$ cat src/rtl/display_pkg.sv
// ----------------------------------------------------------------------------
// display_pkg
// Shared definitions for the display frame builder: segment bit positions,
// the 7-segment hex glyph table, the commit/swap FSM state type and the
// default number of digit slots.
// ----------------------------------------------------------------------------
package display_pkg;

    localparam int unsigned DEFAULT_NUM_DIGITS = 9;

    // Bit positions within one 8-bit digit slot (active-high).
    localparam int unsigned SEG_A  = 0;
    localparam int unsigned SEG_B  = 1;
    localparam int unsigned SEG_C  = 2;
    localparam int unsigned SEG_D  = 3;
    localparam int unsigned SEG_E  = 4;
    localparam int unsigned SEG_F  = 5;
    localparam int unsigned SEG_G  = 6;
    localparam int unsigned SEG_DP = 7;

    // Segments g..a for nibble values 0..F.
    localparam logic [6:0] HEX_SEG [16] = '{
        7'h3F, 7'h06, 7'h5B, 7'h4F, 7'h66, 7'h6D, 7'h7D, 7'h07,
        7'h7F, 7'h6F, 7'h77, 7'h7C, 7'h39, 7'h5E, 7'h79, 7'h71
    };

    typedef enum logic [1:0] {
        IDLE,
        DRAIN,
        WAIT_SYNC,
        SWAP
    } fsm_state_e;

endpackage

$ cat src/rtl/display_frame_builder_if.sv
// ----------------------------------------------------------------------------
// display_frame_builder_if
// Digit write channel of the display frame builder.
//   wr_valid  : write request (master -> slave)
//   wr_ready  : write accepted when wr_valid & wr_ready (slave -> master)
//   wr_digit  : target slot index
//   wr_raw    : 1 = wr_data holds raw segments, 0 = hex nibble + dp
//   wr_data   : raw segments, or [3:0] nibble and [4] decimal point
//   wr_err    : one-cycle pulse after an accepted out-of-range write
// ----------------------------------------------------------------------------
interface display_frame_builder_if;

    logic       wr_valid;
    logic       wr_ready;
    logic [3:0] wr_digit;
    logic       wr_raw;
    logic [7:0] wr_data;
    logic       wr_err;

    modport master (
        output wr_valid,
        output wr_digit,
        output wr_raw,
        output wr_data,
        input  wr_ready,
        input  wr_err
    );

    modport slave (
        input  wr_valid,
        input  wr_digit,
        input  wr_raw,
        input  wr_data,
        output wr_ready,
        output wr_err
    );

endinterface

$ cat src/rtl/seg7_hex_decode.sv
// ----------------------------------------------------------------------------
// seg7_hex_decode
// Combinational hex-to-7-segment glyph decoder.
//   i_nibble : hex value 0..F
//   i_dp     : decimal point
//   o_seg    : segments a..g in bits 0..6, dp in bit 7, active-high
// ----------------------------------------------------------------------------
module seg7_hex_decode
    import display_pkg::*;
(
    input  logic [3:0] i_nibble,
    input  logic       i_dp,
    output logic [7:0] o_seg
);

    always_comb begin
        o_seg               = '0;
        o_seg[SEG_G:SEG_A]  = HEX_SEG[i_nibble];
        o_seg[SEG_DP]       = i_dp;
    end

endmodule

$ cat src/rtl/display_frame_builder.sv
// ----------------------------------------------------------------------------
// display_frame_builder
// Double-buffered frame store for a multiplexed 7-segment display. Digit
// writes go through a two-stage pipeline (decode register, then back buffer).
// A commit publishes the back buffer to the front buffer on the next
// frame_sync so the serial shifter never sees a half-updated frame.
//
// Ports:
//   clk, rst      : clock (rising edge), asynchronous active-high reset
//   wr            : digit write channel (display_frame_builder_if.slave)
//   commit        : single-cycle request to publish the back buffer
//   frame_sync    : single-cycle frame-boundary pulse
//   blink_mask    : per-digit blink enable (only with DISPLAY_BLINK_EN)
//   display_bits  : front buffer, digit d in bits [8d+7:8d]
//   pending       : commit captured, swap not yet done
//
// Optional feature: define DISPLAY_BLINK_EN to add blink_mask and a blink
// phase that blanks masked digits every other BLINK_DIV frame_sync pulses.
// ----------------------------------------------------------------------------
module display_frame_builder
    import display_pkg::*;
#(
    parameter int unsigned NUM_DIGITS = DEFAULT_NUM_DIGITS,
    parameter int unsigned BLINK_DIV  = 8
) (
    input  logic                    clk,
    input  logic                    rst,
    display_frame_builder_if.slave  wr,
    input  logic                    commit,
    input  logic                    frame_sync,
`ifdef DISPLAY_BLINK_EN
    input  logic [NUM_DIGITS-1:0]   blink_mask,
`endif
    output logic [8*NUM_DIGITS-1:0] display_bits,
    output logic                    pending
);

    // Elaboration-time parameter sanity: slot index is 4 bits wide.
    if (NUM_DIGITS < 1 || NUM_DIGITS > 16) begin : g_bad_num_digits
        $error("NUM_DIGITS must be in 1..16");
    end
    if (BLINK_DIV < 1 || BLINK_DIV > 65536) begin : g_bad_blink_div
        $error("BLINK_DIV must be in 1..65536");
    end

    // ------------------------------------------------------------------------
    // Write pipeline
    // ------------------------------------------------------------------------
    logic                    w_wr_ready;
    logic                    w_accept;
    logic                    w_out_of_range;
    logic [7:0]              w_hex_seg;

    logic                    r_dec_valid;
    logic [3:0]              r_dec_digit;
    logic [7:0]              r_dec_seg;
    logic                    r_wr_err;
    logic [8*NUM_DIGITS-1:0] r_back;

    fsm_state_e              r_state;
    logic                    r_wr_ready;
    logic                    r_pending;
    logic [8*NUM_DIGITS-1:0] r_front;

    // r_wr_ready resets to 1 so the first cycle after rst falls is ready;
    // the rst gate keeps wr_ready low while reset is held.
    assign w_wr_ready     = r_wr_ready & ~rst;
    assign w_accept       = wr.wr_valid & w_wr_ready;
    assign w_out_of_range = 32'(wr.wr_digit) >= NUM_DIGITS;

    assign wr.wr_ready    = w_wr_ready;
    assign wr.wr_err      = r_wr_err;
    assign pending        = r_pending;

    seg7_hex_decode u_hex_decode (
        .i_nibble (wr.wr_data[3:0]),
        .i_dp     (wr.wr_data[4]),
        .o_seg    (w_hex_seg)
    );

    always_ff @(posedge clk or posedge rst) begin
        if (rst) begin
            r_dec_valid <= 1'b0;
            r_dec_digit <= '0;
            r_dec_seg   <= '0;
            r_wr_err    <= 1'b0;
            r_back      <= '0;
        end else begin
            // Out-of-range writes still occupy the pipeline so a same-cycle
            // commit drains them like any other write; they just never match
            // a slot below.
            r_dec_valid <= w_accept;
            r_wr_err    <= w_accept & w_out_of_range;
            if (w_accept) begin
                r_dec_digit <= wr.wr_digit;
                r_dec_seg   <= wr.wr_raw ? wr.wr_data : w_hex_seg;
            end
            for (int d = 0; d < NUM_DIGITS; d++) begin
                if (r_dec_valid && r_dec_digit == 4'(d)) begin
                    r_back[8*d +: 8] <= r_dec_seg;
                end
            end
        end
    end

    // ------------------------------------------------------------------------
    // Commit / swap FSM
    // ------------------------------------------------------------------------
`ifdef DISPLAY_BLINK_EN
    logic [NUM_DIGITS-1:0] r_mask;
`endif

    always_ff @(posedge clk or posedge rst) begin
        if (rst) begin
            r_state    <= IDLE;
            r_wr_ready <= 1'b1;
            r_pending  <= 1'b0;
            r_front    <= '0;
`ifdef DISPLAY_BLINK_EN
            r_mask     <= '0;
`endif
        end else begin
            case (r_state)
                IDLE: begin
                    if (commit) begin
                        r_wr_ready <= 1'b0;
                        r_pending  <= 1'b1;
                        // A write accepted this same cycle is still in flight.
                        r_state    <= (r_dec_valid || w_accept) ? DRAIN : WAIT_SYNC;
                    end
                end
                DRAIN: begin
                    if (!r_dec_valid) begin
                        r_state <= WAIT_SYNC;
                    end
                end
                WAIT_SYNC: begin
                    if (frame_sync) begin
                        r_pending <= 1'b0;
                        r_state   <= SWAP;
                    end
                end
                SWAP: begin
                    r_front    <= r_back;
`ifdef DISPLAY_BLINK_EN
                    r_mask     <= blink_mask;
`endif
                    r_wr_ready <= 1'b1;
                    r_state    <= IDLE;
                end
                default: begin
                    r_state <= IDLE;
                end
            endcase
        end
    end

    // ------------------------------------------------------------------------
    // Output stage
    // ------------------------------------------------------------------------
`ifdef DISPLAY_BLINK_EN
    logic [15:0] r_blink_cnt;
    logic        r_phase;

    always_ff @(posedge clk or posedge rst) begin
        if (rst) begin
            r_blink_cnt <= '0;
            r_phase     <= 1'b0;
        end else if (frame_sync) begin
            if (r_blink_cnt == 16'(BLINK_DIV - 1)) begin
                r_blink_cnt <= '0;
                r_phase     <= ~r_phase;
            end else begin
                r_blink_cnt <= r_blink_cnt + 16'd1;
            end
        end
    end

    always_comb begin
        display_bits = r_front;
        for (int d = 0; d < NUM_DIGITS; d++) begin
            if (r_phase && r_mask[d]) begin
                display_bits[8*d +: 8] = 8'h00;
            end
        end
    end
`else
    assign display_bits = r_front;
`endif

endmodule

$ cat src/flat_wrapper.sv
// flat-port wrapper written by rule: the top's interface ports become plain ports
module display_frame_builder_flat import display_pkg::*;
#(
    parameter int unsigned NUM_DIGITS = DEFAULT_NUM_DIGITS,
    parameter int unsigned BLINK_DIV  = 8
)
  (clk, rst, commit, frame_sync, display_bits, pending, wr_wr_valid, wr_wr_digit, wr_wr_raw, wr_wr_data, wr_wr_ready, wr_wr_err);
  display_frame_builder_if wr_i ();
  input  logic clk;
  input  logic rst;
  input  logic commit;
  input  logic frame_sync;
  output logic [8*NUM_DIGITS-1:0] display_bits;
  output logic pending;
  input wire logic [$bits(wr_i.wr_valid)-1:0] wr_wr_valid;
  input wire logic [$bits(wr_i.wr_digit)-1:0] wr_wr_digit;
  input wire logic [$bits(wr_i.wr_raw)-1:0] wr_wr_raw;
  input wire logic [$bits(wr_i.wr_data)-1:0] wr_wr_data;
  output wire logic [$bits(wr_i.wr_ready)-1:0] wr_wr_ready;
  output wire logic [$bits(wr_i.wr_err)-1:0] wr_wr_err;
  assign wr_i.wr_valid = wr_wr_valid;
  assign wr_i.wr_digit = wr_wr_digit;
  assign wr_i.wr_raw = wr_wr_raw;
  assign wr_i.wr_data = wr_wr_data;
  assign wr_wr_ready = wr_i.wr_ready;
  assign wr_wr_err = wr_i.wr_err;
  display_frame_builder #(.NUM_DIGITS(NUM_DIGITS), .BLINK_DIV(BLINK_DIV)) u_core (.clk(clk), .rst(rst), .wr(wr_i), .commit(commit), .frame_sync(frame_sync), .display_bits(display_bits), .pending(pending));
endmodule
$ cat config.mk
export PLATFORM = ihp-sg13g2
export DESIGN_NAME = display_frame_builder_flat
export DESIGN_NICKNAME = d
export VERILOG_FILES = /design/src/rtl/display_pkg.sv /design/src/rtl/display_frame_builder_if.sv /design/src/rtl/seg7_hex_decode.sv /design/src/rtl/display_frame_builder.sv /design/src/flat_wrapper.sv
export SDC_FILE = /design/constraint.sdc
export NUM_CORES = 1
export LEC_CHECK = 0
export BUFFER_PORTS_ARGS = -buffer_cell sg13g2_buf_2
export CELL_PAD_IN_SITES_DETAIL_PLACEMENT = 1
export CELL_PAD_IN_SITES_GLOBAL_PLACEMENT = 2
export CORE_MARGIN = 17
export CORE_UTILIZATION = 46
export CTS_CLUSTER_DIAMETER = 100
export DETAILED_ROUTE_END_ITERATION = 16
export PLACE_DENSITY_LB_ADDON = 0.08
export SLEW_MARGIN = 20
export SYNTH_ARGS = -nofsm -noshare
export SYNTH_HDL_FRONTEND = slang
export SYNTH_HIERARCHICAL = 1
export SYNTH_SLANG_ARGS = --single-unit
export TNS_END_PERCENT = 30
$ cat constraint.sdc
create_clock -name clk -period 8.4 [get_ports clk]
set_input_delay 0.42 -clock clk [delete_from_list [all_inputs] [get_ports clk]]
set_output_delay 0.42 -clock clk [all_outputs]
set_load 0.01 [all_outputs]
; ---- Word level (Yosys, flattened, before mapping)
; Memory sizes are Yosys's and may differ from the RTL's.
; Index checks and enable logic that the tools add are counted.
[word_totals]
register_bits = 162
latch_bits = 0
ram_bits = 0
rom_bits = 112
inputBits = 18
out_inout_bits = 75
elab_cells = 69
n_memories = 1
[op_classes]
add_sub_neg = 0
n_mul = 0
n_div = 0
magnitude_cmp = 2
n_eq_ne = 14
shifts = 0
n_mux = 13
n_bitwise = 5
reduce_logical = 17
[mem_list]
columns = memory, words, width, read_ports, rd_clocked_by_memory_dff, write_ports, line
row1 = (no name shown), 16, 7, 1, 0, 0, seg7_hex_decode.sv:18  ; o_seg[SEG_G:SEG_A] = HEX_SEG[i_nibble];
[ops]
columns = op, count
row1 = "4-bit by 3-bit equality test with 1-bit output, second input constant", 4
row2 = 7-bit 2-to-1 mux, 2
row3 = 1-bit logical AND, 9
row4 = "4-bit by 2-bit equality test with 1-bit output, second input constant", 2
row5 = 2-bit 2-to-1 mux, 4
row6 = 8-bit 2-to-1 mux, 1
row7 = 2-bit one-hot mux with 4 select lines, 1
row8 = "2-bit != test, second input constant", 3
row9 = 3-bit AND reduction, 2
row10 = "5-bit greater-or-equal comparator, second input constant", 1
row11 = 4-bit NOT with 5-bit output, 1
row12 = "2-bit equality test, second input constant", 2
row13 = "4-bit by 1-bit equality test with 1-bit output, second input constant", 1
row14 = "4-bit equality test, second input constant", 1
row15 = "4-bit greater-or-equal comparator, second input constant", 1
row16 = 4-bit logical NOT, 1
row17 = 1-bit one-hot mux with 2 select lines, 2
row18 = 2-bit nonzero test, 2
row19 = 1-bit AND, 3
row20 = 1-bit 2-to-1 mux, 3
row21 = "2-bit by 1-bit equality test with 1-bit output, second input constant", 1
row22 = 2-bit logical NOT, 1
row23 = 2-bit AND reduction, 1
row24 = 1-bit logical OR, 1
row25 = 1-bit NOT, 1

; ---- Longest topological paths before layout
; Gate-level depths: netlist of run 1.
[logic_depth]
ltp_word = 7
depth_mapped = 6
mapped_depth_nobuf = 5

; ---- Hierarchy
; The synthesis of run 1 kept the hierarchy.
[modules_own_cells]
columns = module, n_inst, cells_per_inst, area_each_um2, seq_area_each_um2
row1 = display_frame_builder, 1, 398, 11657.5, 7936.2
row2 = seg7_hex_decode, 1, 34, 393.5, 0.0

; ---- Worst setup path after synthesis of run 1
; OpenSTA, ideal clock, no wires.
[synth_timing]
path_type = input to register
start = input wr_wr_data[2]
end = register u_core.r_dec_seg[0]
setup_time_ns = 0.122
arrival_ns = 0.924
required_time_ns = 8.278
setup_slack_ns = 7.354
stages = 6
path_buffers = 1
cell_sequence = buf_16 xor2_1 nand3_1 nor2b_1 mux2_1 mux2_1
[synth_between]
elab_chain_cells = 5
[synth_lines]
columns = element, line
row1 = start: declaration, flat_wrapper.sv:18  ; input wire logic [$bits(wr_i.wr_data)-1:0] wr_wr_data;
row2 = 4-bit NOT with 5-bit output (implied by the code), seg7_hex_decode.sv:18
row3 = memory read 16 x 7 bit, --
row4 = 7-bit 2-to-1 mux (implied by the code) (2 in a row), seg7_hex_decode.sv:18
row5 = net u_core.w_hex_seg[0], display_frame_builder.sv:52  ; logic [7:0] w_hex_seg;
row6 = 8-bit 2-to-1 mux, display_frame_builder.sv:96  ; r_dec_seg <= wr.wr_raw ? wr.wr_data : w_hex_seg;
row7 = end signal: assignment, display_frame_builder.sv:96
row8 = end: declaration, display_frame_builder.sv:56  ; logic [7:0] r_dec_seg;
; The timed path passes the listed nets, and every way through them passes these cells. The select of a mux whose other input is x is not followed.
; A chain may end at the register's enable or synchronous reset.

; ---- Worst setup path in the final report of run 1
[layout_timing]
start = register u_core.r_state[1]
end = register u_core.r_front[23] (netlist: u_core/display_bits[23])
[layout_between]
elab_chain_cells = 1
[layout_lines]
columns = element, line
row1 = start: declaration, display_frame_builder.sv:60  ; fsm_state_e r_state;
row2 = start signal: assignment, display_frame_builder.sv:129  ; r_state <= (r_dec_valid || w_accept) ? DRAIN : WAIT_SYNC;
row3 = 2-bit equality test, display_frame_builder.sv:123  ; case (r_state)
row4 = end signal: assignment, display_frame_builder.sv:144  ; r_front <= r_back;
row5 = end: declaration, display_frame_builder.sv:63  ; logic [8*NUM_DIGITS-1:0] r_front;
; No other way between the ends.

==> results of run 1 <==
state kept, by name (all words and copies together), names as in the netlist:
name,flops
u_core/r_dec_seg,8
u_core/r_back,72
u_core/wr.wr_err,1
u_core/pending,1
u_core/r_dec_valid,1
u_core/display_bits,72
u_core/r_dec_digit,4
u_core/r_state,2
u_core/r_wr_ready,1
final cells by class:
class	count	area, um2	share of cell area [%]
Inverter	11	61.7	0.431
Clock inverter	2	10.9	0.0760
Sequential cell	162	7940	55.4
Clock buffer	49	1500	10.5
Timing Repair Buffer	141	1190	8.31
Multi-Input combinational cell	225	3630	25.3
where the power goes:
part,switching (W),total [W],internal (W)
sequential,0.000128,0.00159,0.00147
clock,0.000251,0.000817,0.000565
combinational,0.000201,0.000495,0.000294
worst max path at each step:
stage	startpoint	end	slack (ps)	depth (start not counted)
3_5_place_dp	rst	u_core/display_bits[39]	6710	6
2_1_floorplan	rst	u_core/display_bits[0]	5020	1
3_3_place_gp	u_core/r_state[0]	u_core/display_bits[24]	6770	6
5_1_grt	u_core/r_dec_valid	u_core/r_back[5]	6530	3
6_report	u_core/r_state[1]	u_core/display_bits[23]	6730	6
4_1_cts	u_core/r_state[1]	u_core/display_bits[23]	6700	6
placed cells by master, fill, tap and decap left out, drive strengths merged, types with 3 or more instances in the layout:
cell type	instances
a21oi	3
nor2	10
inv	13
mux2	164
nand3	4
buf	190
dfrbpq	162
a22oi	5
nand2	5
o21ai	9
nor3	7
nand2b	5
worst register-to-register path, stage delays in order (launching register included):
cell	delay, ps
dfrbpq_1	220
nand2_1	190
buf_1	270
buf_1	230
buf_1	200
buf_1	240
mux2_1	210
layer usage:
| layer | global-route usage [%] | vias to the layer above | part of all wire, % |
|---|---|---|---|
| Metal5 | 0 | - | 0 |
| Metal4 | 0.0231 | 0 | 0.14 |
| Metal3 | 13.0 | 10 | 48 |
| Metal1 | - | 1957 | - |
| Metal2 | 17.7 | 1765 | 52 |
metrics by stage:
| step | worst slack, ps | area [um2] | utilization, % | power (W) | hold WS [ps] |
|---|---|---|---|---|---|
| CTS | 6700 | 14300 | 56.0 | 0.00293 | 212 |
| global route | 6530 | 14300 | 56.0 | 0.00303 | 206 |
| finish | 6730 | 14300 | 56.0 | 0.00291 | 226 |
| floorplan | 5020 | 12100 | - | 0.00190 | 287 |
| detailed placement | 6710 | 12800 | 50.0 | 0.00211 | 306 |
| global placement | 6770 | 12800 | 50.0 | 0.00210 | 306 |
cells by family after synthesis:
family | Yosys count | share of synthesized area [%]
compound gates | 20 | 1.68
xor+xnor | 2 | 0.241
buf+inv | 45 | 4.07
flops | 162 | 65.9
mux | 164 | 25.1
simple gates | 39 | 3.09
==> results.md, run 1 <==
- Final hold violations: 0
- Outcome: complete, but fails checks
- Hold Buf Count CTS: 0
- Post-placement cell count: 539
- Pwr dens: 203 nW/um2
- I/O Pins: 93
- Predominant post-synthesis flop cell: dfrbpq_1
- Tapcell Cnt: 0
- FF-to-FF path depth: 6
- Worst path slowest cell: buf_1
- Synth top area share: 65.9%
- CTS buffer count: 49
- GRT Util Overall: 7.54%
- Metal3 WL: 10000 um
- Max incr delay on CP: 270 ps
- Reg2reg end: u_core/display_bits[23]
- Fill count: 1406
- Clock Root Buffer: buf_8
- Synth area leader: dfrbpq_1
- RSZ-0062 raised after global routing: false
- Gate count of the mapped netlist: 432
- Buf+Inv Stages, Crit Path: 4
- CTS tree: built
- Worst Path Required: 8660 ps
- CTS Buffer Depth: 3
- Max Fclk: 600 MHz
- Skew-Pair Late Insertion Delay: 380 ps
- DIE WIDTH: 196 um
- Synthesized Nets: 450
- Synth cell count leaders: dfrbpq_1 (162), mux2_1 (139), mux2_2 (25)
- CP arrival: 1930 ps
- Port buffer count: 92
- Initial antenna violation count: 0
- Ant diodes: 0
- Hold path depth: 3
- Yosys Warn Count: 5
- Hold WC Path Type: in -> reg
- Fraction of layout cells with a size suffix above 1: 29.5%
- GPL Wtd Cong: 0.500
- Crit-path cells: nand2_1 > buf_1 > buf_1 > buf_1 > buf_1 > mux2_1
- Count of non-filler cells in the finished layout: 590
- Drt drc: 0
- Family with the most delay on the worst path: buffers and inverters
- Vias in the first global route: 4434
- CP Launch Type: flip-flop
- Post-synthesis register bit count: 162
- Top area cells in the synthesized netlist: dfrbpq_1 (66%), mux2_1 (21%), mux2_2 (4.1%), buf_8 (1.4%), buf_2 (1.2%)
- Final setup vio count: 0
- Pleak: 784 nW
- Rows: 42
- Initial drt markers: 176
- First-pass GRT wire length: 32500 um
- Post-layout net count: 608
- Critical R2R Launch: u_core/r_state[1]
- Final Critical Period: 1670 ps
- DRT antenna net count: 0
- CP endpoint kind: flip-flop
- Metal4 wire len: 29 um
- WL Metal2: 11000 um
- Post-synthesis sequential area ratio: 65.9%
- Count leader, synth: dfrbpq_1
- Max-slew violations: 0
- DR pass1 iterations: 4
- Clk sinks: 162
- CTS H-tree depth: 5
- Grt ovf: 0
- Hpwl dp: 15300 um
- Post_cts resized: 0
- Clk_skew: 24.6 ps
- Post-Syn Area per Cell: 27.9 um2
- Mapped cell area: 12100 um2
- Reg2Reg Setup Slack: 6730 ps
- WL final: 21000 um
- Post-CTS Setup Inserts: 0
- Core area: 25600 um2
- Final worst-path cycle share: 19.8%
- VDD IR max: 0.00172 V
- Worst-Margin Slew: 1050 ps
- Crit Path Class: reg -> reg
- Layout area overhead: 18.9%
- Vias per cell: 6.33
- Worst hold start: wr_wr_digit[3]
- Post-synthesis cell type count: 30
- Clock transition at path regs: 30 ps
- Hold endpoint: u_core/wr.wr_err
- Max cap viols: 0
- Relative slew slack: 58.0%
- Via count: 3732
- Die Area: 38400 um2
- Largest net degree at the start of global routing: 17
- Initial Util: 47.1%
- Violated checks: fanout limit
- Pins over their fanout limit: 1
- CP most frequent cell: buf_1
- Worst-path fanout max: 8
- Total Negative Setup Slacks: 0 ps
- Wire per inst: 35.7 um
- Die Y: 196 um
Power figures use the tool's default switching activity.
==> run 2, diff against run 1 <==
--- a/config.mk
+++ b/config.mk
@@ -5,11 +5,12 @@
 export SDC_FILE = /design/constraint.sdc
 export NUM_CORES = 1
 export LEC_CHECK = 0
+export ABC_AREA = 1
 export BUFFER_PORTS_ARGS = -buffer_cell sg13g2_buf_2
 export CELL_PAD_IN_SITES_DETAIL_PLACEMENT = 1
 export CELL_PAD_IN_SITES_GLOBAL_PLACEMENT = 2
 export CORE_MARGIN = 17
-export CORE_UTILIZATION = 46
+export CORE_UTILIZATION = 40
 export CTS_CLUSTER_DIAMETER = 100
 export DETAILED_ROUTE_END_ITERATION = 16
 export PLACE_DENSITY_LB_ADDON = 0.08
==> constraint.sdc (replaced) <==
create_clock -name clk -period 1.6 [get_ports clk]
set_input_delay 0.08 -clock clk [delete_from_list [all_inputs] [get_ports clk]]
set_output_delay 0.08 -clock clk [all_outputs]
set_load 0.01 [all_outputs]
==> run 2 against run 1 <==
  * Critical endpoint is now u_core/r_back[25]
  * Critical path type unchanged
  * Power increased to 5.2 times the previous value
  * Largest cell class unchanged
  * The flow still finishes with violations (fanout limit)
  * Sequential share of layout area decreased by 1.7 points
  * Largest power group unchanged
  * Sequential cell count unchanged
  * Via count increased by 23%
  * Worst setup slack got worse by 6400 ps
==> results.md, run 2 <==
- Synthesized Nets: 590 (was 450)
- GRT Util Overall: 7.37% (was 7.54%)
- Max Fclk: 807 MHz (was 600 MHz)
- Post_cts resized: 0 (unchanged)
- Reg2Reg Setup Slack: 360 ps (was 6730 ps)
- Overall power: 0.0151 W (was 0.00291 W)
- Max-slew violations: 0 (unchanged)
- DR pass1 iterations: 4 (unchanged)
- Most frequent cells in the layout: dfrbpq_1 (162), nand2_1 (129), buf_2 (95) (was dfrbpq_1 (162), mux2_1 (139), buf_2 (92))
- Rows: 45 (was 42)
- DIE WIDTH: 208 um (was 196 um)
- Pins over their fanout limit: 1 (unchanged)
- Vias per cell: 6.02 (was 6.33)
- Port buffer count: 92 (unchanged)
- Pleak: 968 nW (was 784 nW)
- CP Launch Type: flip-flop (unchanged)
- Skew-Pair Late Insertion Delay: 370 ps (was 380 ps)
- Largest net degree at the start of global routing: 17 (unchanged)
- Final setup vio count: 0 (unchanged)
- Mapped cell area: 12200 um2 (was 12100 um2)
- Predominant post-synthesis flop cell: dfrbpq_1 (unchanged)
- Final hold violations: 0 (unchanged)
- Post-synthesis register bit count: 162 (unchanged)
- Clk_skew: 11.7 ps (was 24.6 ps)
- Crit-path cells: inv_1 > nor3_1 > buf_1 > nand3_1 > nand2_1 (was nand2_1 > buf_1 > buf_1 > buf_1 > buf_1 > mux2_1)
- Synth area leader: dfrbpq_1 (unchanged)
- Reg2reg end: u_core/r_back[25] (was u_core/display_bits[23])
- Pwr dens: 1020 nW/um2 (was 203 nW/um2)
- Synth top area share: 65.2% (was 65.9%)
- Fill count: 1830 (was 1406)
- Initial drt markers: 218 (was 176)
- Outcome: complete, but fails checks (unchanged)
- Post-synthesis cell type count: 23 (was 30)
- Core area: 29600 um2 (was 25600 um2)
- Initial antenna violation count: 0 (unchanged)
- DRT antenna net count: 0 (unchanged)
- Post-CTS Setup Inserts: 0 (unchanged)
- Die Y: 208 um (was 196 um)
- Gate count of the mapped netlist: 572 (was 432)
- Relative slew slack: 81.3% (was 58.0%)
- Worst setup path endpoint: u_core/r_back[25] (was u_core/display_bits[23])
- Final Core Density: 50.0% (was 56.0%)
- Initial Util: 41.2% (was 47.1%)
- WL final: 23200 um (was 21000 um)
- CTS buffer count: 49 (unchanged)
- Worst path slowest cell: nor3_1 (was buf_1)
- Worst-path fanout max: 8 (unchanged)
- CTS H-tree depth: 5 (unchanged)
- Top area cells in the synthesized netlist: dfrbpq_1 (65%), mux2_1 (11%), nand2_1 (7.7%), o21ai_1 (4.6%), nand3_1 (1.8%) (was dfrbpq_1 (66%), mux2_1 (21%), mux2_2 (4.1%), buf_8 (1.4%), buf_2 (1.2%))
- Grt ovf: 0 (unchanged)
- Hold Buf Count CTS: 11 (was 0)
- Tapcell Cnt: 0 (unchanged)
- Post-Syn Area per Cell: 21.3 um2 (was 27.9 um2)
- Count leader, synth: dfrbpq_1 (unchanged)
- Wire per inst: 30.4 um (was 35.7 um)
- Vias in the first global route: 5203 (was 4434)
- Violated checks: fanout limit (unchanged)
- Post-layout net count: 781 (was 608)
- I/O Pins: 93 (unchanged)
- VDD IR max: 0.0120 V (was 0.00172 V)
- Via count: 4591 (was 3732)
- Die Area: 43400 um2 (was 38400 um2)
- Ant diodes: 0 (unchanged)
- Final worst-path cycle share: 77.4% (was 19.8%)
- CP Launch Point: u_core/r_dec_digit[0] (was u_core/r_state[1])
- First-pass GRT wire length: 36100 um (was 32500 um)
- Max incr delay on CP: 400 ps (was 270 ps)
- Synth cell count leaders: dfrbpq_1 (162), nand2_1 (129), mux2_1 (72) (was dfrbpq_1 (162), mux2_1 (139), mux2_2 (25))
- CTS tree: built (unchanged)
- Total Negative Setup Slacks: 0 ps (unchanged)
- Fraction of layout cells with a size suffix above 1: 21.6% (was 29.5%)
- Clk sinks: 162 (unchanged)
- FF-to-FF path depth: 5 (was 6)
- Hpwl dp: 17300 um (was 15300 um)
- CTS Buffer Depth: 3 (unchanged)
- Worst-Margin Slew: 469 ps (was 1050 ps)
- Post-synthesis sequential area ratio: 65.2% (was 65.9%)
- CP arrival: 1490 ps (was 1930 ps)
- Clock Root Buffer: buf_8 (unchanged)
- Crit Path Class: reg -> reg (unchanged)
- Critical R2R Launch: u_core/r_dec_digit[0] (was u_core/r_state[1])
- RSZ-0062 raised after global routing: false (unchanged)
- Clock transition at path regs: 30 ps (about the same)
- Layout area overhead: 21.4% (was 18.9%)
- Final Critical Period: 1240 ps (was 1670 ps)
- Max cap viols: 0 (unchanged)
- CP endpoint kind: flip-flop (unchanged)
- GPL Wtd Cong: 0.513 (was 0.500)
- Drt drc: 0 (unchanged)
- Worst Path Required: 1850 ps (was 8660 ps)
- Hold WC Path Type: in -> reg (unchanged)
- Yosys Warn Count: 5 (unchanged)
- Most common library cell in the layout ignoring fill and taps: dfrbpq_1 (unchanged)
==> run 2: changes by cell type after synthesis, moves of 8 or more <==
cell	change
buf_2	-11
buf_4	+14
inv_1	+14
nor2_1	+11
mux2_1	-67
a21oi_1	+9
nand2_2	+8
nand2_1	+125
nand3_1	+20
mux2_2	-25
o21ai_1	+53
==> run 2: layer usage <==
| layer | routed length (um) | vias to the layer above | GRT usage [%] |
|---|---|---|---|
| Metal4 | 215 | 0 | 0 |
| Metal5 | 0 | - | 0 |
| Metal2 | 12200 | 2154 | 17.5 |
| Metal1 | - | 2419 | - |
| Metal3 | 10800 | 18 | 12.5 |
==> run 2: worst max-delay path: cells and delay by family (launching register included) <==
family | cells | cell delay (ps)
AND/OR/NAND/NOR | 3 | 570
buffers and inverters | 2 | 330
flip-flops | 1 | 230
==> run 2: worst min path at each step <==
stage | start | to | slack (ps) | cells after the start
3_3_place_gp | u_core/r_back[8] | u_core/r_back[8] | 280 | 2
4_1_cts | wr_wr_data[4] | u_core/r_dec_seg[4] | 3 | 5
6_report | wr_wr_data[4] | u_core/r_dec_seg[4] | 7 | 5
3_5_place_dp | u_core/r_back[58] | u_core/r_back[58] | 280 | 2
5_1_grt | wr_wr_data[4] | u_core/r_dec_seg[4] | 5 | 5
2_1_floorplan | wr_wr_digit[3] | u_core/wr.wr_err | 180 | 2
==> run 2: metrics by stage <==
stage	cell area (um2)	cells	worst slack [ps]	hold WS (ps)
floorplan	12200	572	604	179
global placement	13100	701	452	277
detailed placement	13100	701	373	280
CTS	14800	763	351	3.09
global route	14800	763	268	4.53
finish	14800	763	361	7.39
==> run 2: where the power goes <==
group          switching (W)  internal (W)  total (W)
logic                0.00131       0.00127    0.00258
clock network        0.00129       0.00296    0.00425
registers           0.000607       0.00766    0.00826
==> run 2: cell type report <==
cell class,instances,area (um2),share of cell area [%]
Inverter,29,183,1.24
Multi-Input combinational cell,352,3640,24.6
Timing Repair Buffer,169,1510,10.2
Clock inverter,2,10.9,0.0737
Clock buffer,49,1500,10.2
Sequential cell,162,7940,53.7
==> run 2: logic make-up (layout without fill, tap and decap cells) <==
| family | Yosys count | after routing | share of synthesized area (%) |
|---|---|---|---|
| flip-flops | 162 | 162 | 65.2 |
| AND/OR/NAND/NOR | 204 | 204 | 13.4 |
| XOR/XNOR | 2 | 2 | 0.238 |
| multiplexers | 72 | 72 | 10.7 |
| buffers and inverters | 58 | 249 | 4.90 |
| AO/OA/AOI/OAI | 74 | 74 | 5.51 |
==> run 3, diff against run 2 <==
--- a/config.mk
+++ b/config.mk
@@ -5,12 +5,12 @@
 export SDC_FILE = /design/constraint.sdc
 export NUM_CORES = 1
 export LEC_CHECK = 0
-export ABC_AREA = 1
+export ABC_AREA = 0
 export BUFFER_PORTS_ARGS = -buffer_cell sg13g2_buf_2
 export CELL_PAD_IN_SITES_DETAIL_PLACEMENT = 1
 export CELL_PAD_IN_SITES_GLOBAL_PLACEMENT = 2
 export CORE_MARGIN = 17
-export CORE_UTILIZATION = 40
+export CORE_UTILIZATION = 43
 export CTS_CLUSTER_DIAMETER = 100
 export DETAILED_ROUTE_END_ITERATION = 16
 export PLACE_DENSITY_LB_ADDON = 0.08
==> constraint.sdc (replaced) <==
create_clock -name clk -period 1.2 [get_ports clk]
set_input_delay 0.06 -clock clk [delete_from_list [all_inputs] [get_ports clk]]
set_output_delay 0.06 -clock clk [all_outputs]
set_load 0.01 [all_outputs]
==> run 3 against run 2 <==
  * The run still ends with fanout limit unresolved
  * Critical path depth down 1
  * Combinational power is 35% higher
  * First-iteration DRC count fell by 30%
  * Cell count fell by 18%
  * Utilization up 4.5 points
  * Global-route usage down 0.25 points
  * Worst setup slack worse by 240 ps
  * Largest power group unchanged
  * Highest routed layer unchanged
==> results.md, run 3 (synthesized netlist as in run 1, its figures left out) <==
- Outcome: complete, but fails checks (unchanged)
- Violated checks: fanout limit (unchanged)
- Ant diodes: 0 (unchanged)
- Count of non-filler cells in the finished layout: 623 (was 763)
- Post-layout net count: 641 (was 781)
- RSZ-0062 raised after global routing: false (unchanged)
- Metal3 WL: 9850 um (was 10800 um)
- CTS buffer count: 49 (unchanged)
- Max-slew violations: 0 (unchanged)
- Core area: 27200 um2 (was 29600 um2)
- Pleak: 854 nW (was 968 nW)
- Final hold violations: 0 (unchanged)
- Pwr dens: 1380 nW/um2 (was 1020 nW/um2)
- Metal4 wire len: 61 um (was 215 um)
- Pins over their fanout limit: 1 (unchanged)
- DRT antenna net count: 0 (unchanged)
- Initial Util: 44.4% (was 41.2%)
- Final setup vio count: 0 (unchanged)
- Final hold slack: 4.49 ps (was 7.39 ps)
- DIE WIDTH: 201 um (was 208 um)
- Clock Root Buffer: buf_8 (unchanged)
- CP Launch Type: flip-flop (unchanged)
- Largest net degree at the start of global routing: 17 (unchanged)
- Post-placement cell count: 559 (was 701)
- Crit Path Class: reg -> reg (unchanged)
- Final Critical Period: 1080 ps (was 1240 ps)
- DR pass1 iterations: 4 (unchanged)
- Hpwl dp: 15500 um (was 17300 um)
- Drt drc: 0 (unchanged)
- Register Area: 7940 um2 (unchanged)
- Worst-Margin Slew: 304 ps (was 469 ps)
- CTS H-tree depth: 5 (unchanged)
- Most common library cell in the layout ignoring fill and taps: dfrbpq_1 (unchanged)
- Area of the multi-input gates: 3630 um2 (was 3640 um2)
- WL final: 21000 um (was 23200 um)
- CTS Buffer Depth: 3 (unchanged)
- Final Core Density: 54.5% (was 50.0%)
- Die Y: 201 um (was 208 um)
- CP arrival: 1330 ps (was 1490 ps)
- GRT Util Overall: 7.12% (was 7.37%)
- Initial antenna violation count: 0 (unchanged)
- Fill count: 1520 (was 1830)
- VDD IR max: 0.00966 V (was 0.0120 V)
- Clk_skew: 6.52 ps (was 11.7 ps)
- Final worst-path cycle share: 90.3% (was 77.4%)
- Max Fclk: 923 MHz (was 807 MHz)
- CP endpoint kind: flip-flop (unchanged)
- CTS tree: built (unchanged)
- Vias in the first global route: 4448 (was 5203)
- Rows: 43 (was 45)
- First-pass GRT wire length: 32100 um (was 36100 um)
- Worst-path fanout max: 8 (unchanged)
- Via count: 3840 (was 4591)
- Post_cts resized: 0 (unchanged)
- Skew-Pair Late Insertion Delay: 370 ps (about the same)
- Vias per cell: 6.16 (was 6.02)
- Tapcell Cnt: 0 (unchanged)
- Clk sinks: 162 (unchanged)
- Port buffer count: 92 (unchanged)
- Most frequent cells in the layout: dfrbpq_1 (162), mux2_1 (139), buf_2 (111) (was dfrbpq_1 (162), nand2_1 (129), buf_2 (95))
- Grt ovf: 0 (unchanged)
- Die Area: 40600 um2 (was 43400 um2)
- GPL Wtd Cong: 0.518 (was 0.513)
- Max cap viols: 0 (unchanged)
- Initial drt markers: 153 (was 218)
- Clock transition at path regs: 30 ps (about the same)
- I/O Pins: 93 (unchanged)
- Overall power: 0.0204 W (was 0.0151 W)
- Relative slew slack: 87.9% (was 81.3%)
- Worst Path Required: 1450 ps (was 1850 ps)
- Total Negative Setup Slacks: 0 ps (unchanged)
- WL Metal2: 11100 um (was 12200 um)
- Hold WC Path Type: in -> reg (unchanged)
- Fraction of layout cells with a size suffix above 1: 31.9% (was 21.6%)
- Layout area overhead: 22.7% (was 21.4%)
- Wire per inst: 33.7 um (was 30.4 um)
[run 3: cell types whose count changed in the layout (fill, tap and decap cells not counted), sizes merged, moves of 4 or more]
| cell | previous run | this run |
|---|---|---|
| nand2 | 138 | 5 |
| mux2 | 72 | 164 |
| o21ai | 62 | 9 |
| nand3 | 24 | 4 |
| inv | 31 | 13 |
| nor2 | 22 | 10 |
| a21oi | 12 | 3 |
| nand4 | 8 | 1 |
| a22oi | 0 | 5 |
| nor2b | 7 | 2 |
| nand2b | 1 | 5 |
[run 3: area by class of cell]
type	instances	share of cell area [%]
clock buffer	49	10.2
clock inverter	2	0.0736
inverter	11	0.454
multi-input combinational	225	24.5
sequential	162	53.7
timing repair buffer	174	11.1
[run 3: path summary, 6_finish.rpt]
path / cells past startpoint / from / slack [ps] / endpoint
max: 4 / u_core/r_dec_digit[3] / 120 / u_core/r_back[59]
min: 3 / wr_wr_data[6] / 4 / u_core/r_dec_seg[6]
max reg2reg: 4 / u_core/r_dec_digit[3] / 120 / u_core/r_back[59]
min reg2reg: 1 / u_core/display_bits[45] / 310 / u_core/display_bits[45]
max in group asynchronous: 4 / rst / 750 / u_core/r_back[6]
min in group asynchronous: 3 / rst / 40 / u_core/r_state[1]
[run 3: what timing repair did]
item | 4_1_cts | 5_1_grt
hold endpoints to repair | 12 | 1
setup buffers | 0 | 0
hold buffers | 12 | 1
[run 3: critical path: stages (launching register included)]
cell and delay (ps):
dfrbpq_1 220, nand3b_1 220, nor2_1 90, buf_1 210, mux2_2 230
[run 3: metal layers]
metal / track usage [%] / up-vias / part of all wire, %
Metal5: 0 / - / 0
Metal4: 0 / 0 / 0.29
Metal3: 11.9 / 11 / 47
Metal2: 17.0 / 1785 / 53
Metal1: - / 2044 / -
[run 3: power breakdown]
group	internal, W	switching (W)	total (W)
Sequential	0.0103	0.000978	0.0112
Clock	0.00395	0.00172	0.00568
Combinational	0.00216	0.00132	0.00348
Total	0.0164	0.00402	0.0204
[run 3: per-stage QoR]
step | instance area [um2] | worst slack (ps)
after detailed placement | 13100 | 114
after floorplan | 12100 | 224
after global placement | 13100 | 143
after CTS | 14800 | 114
after global routing | 14800 | 34.6
final | 14800 | 117
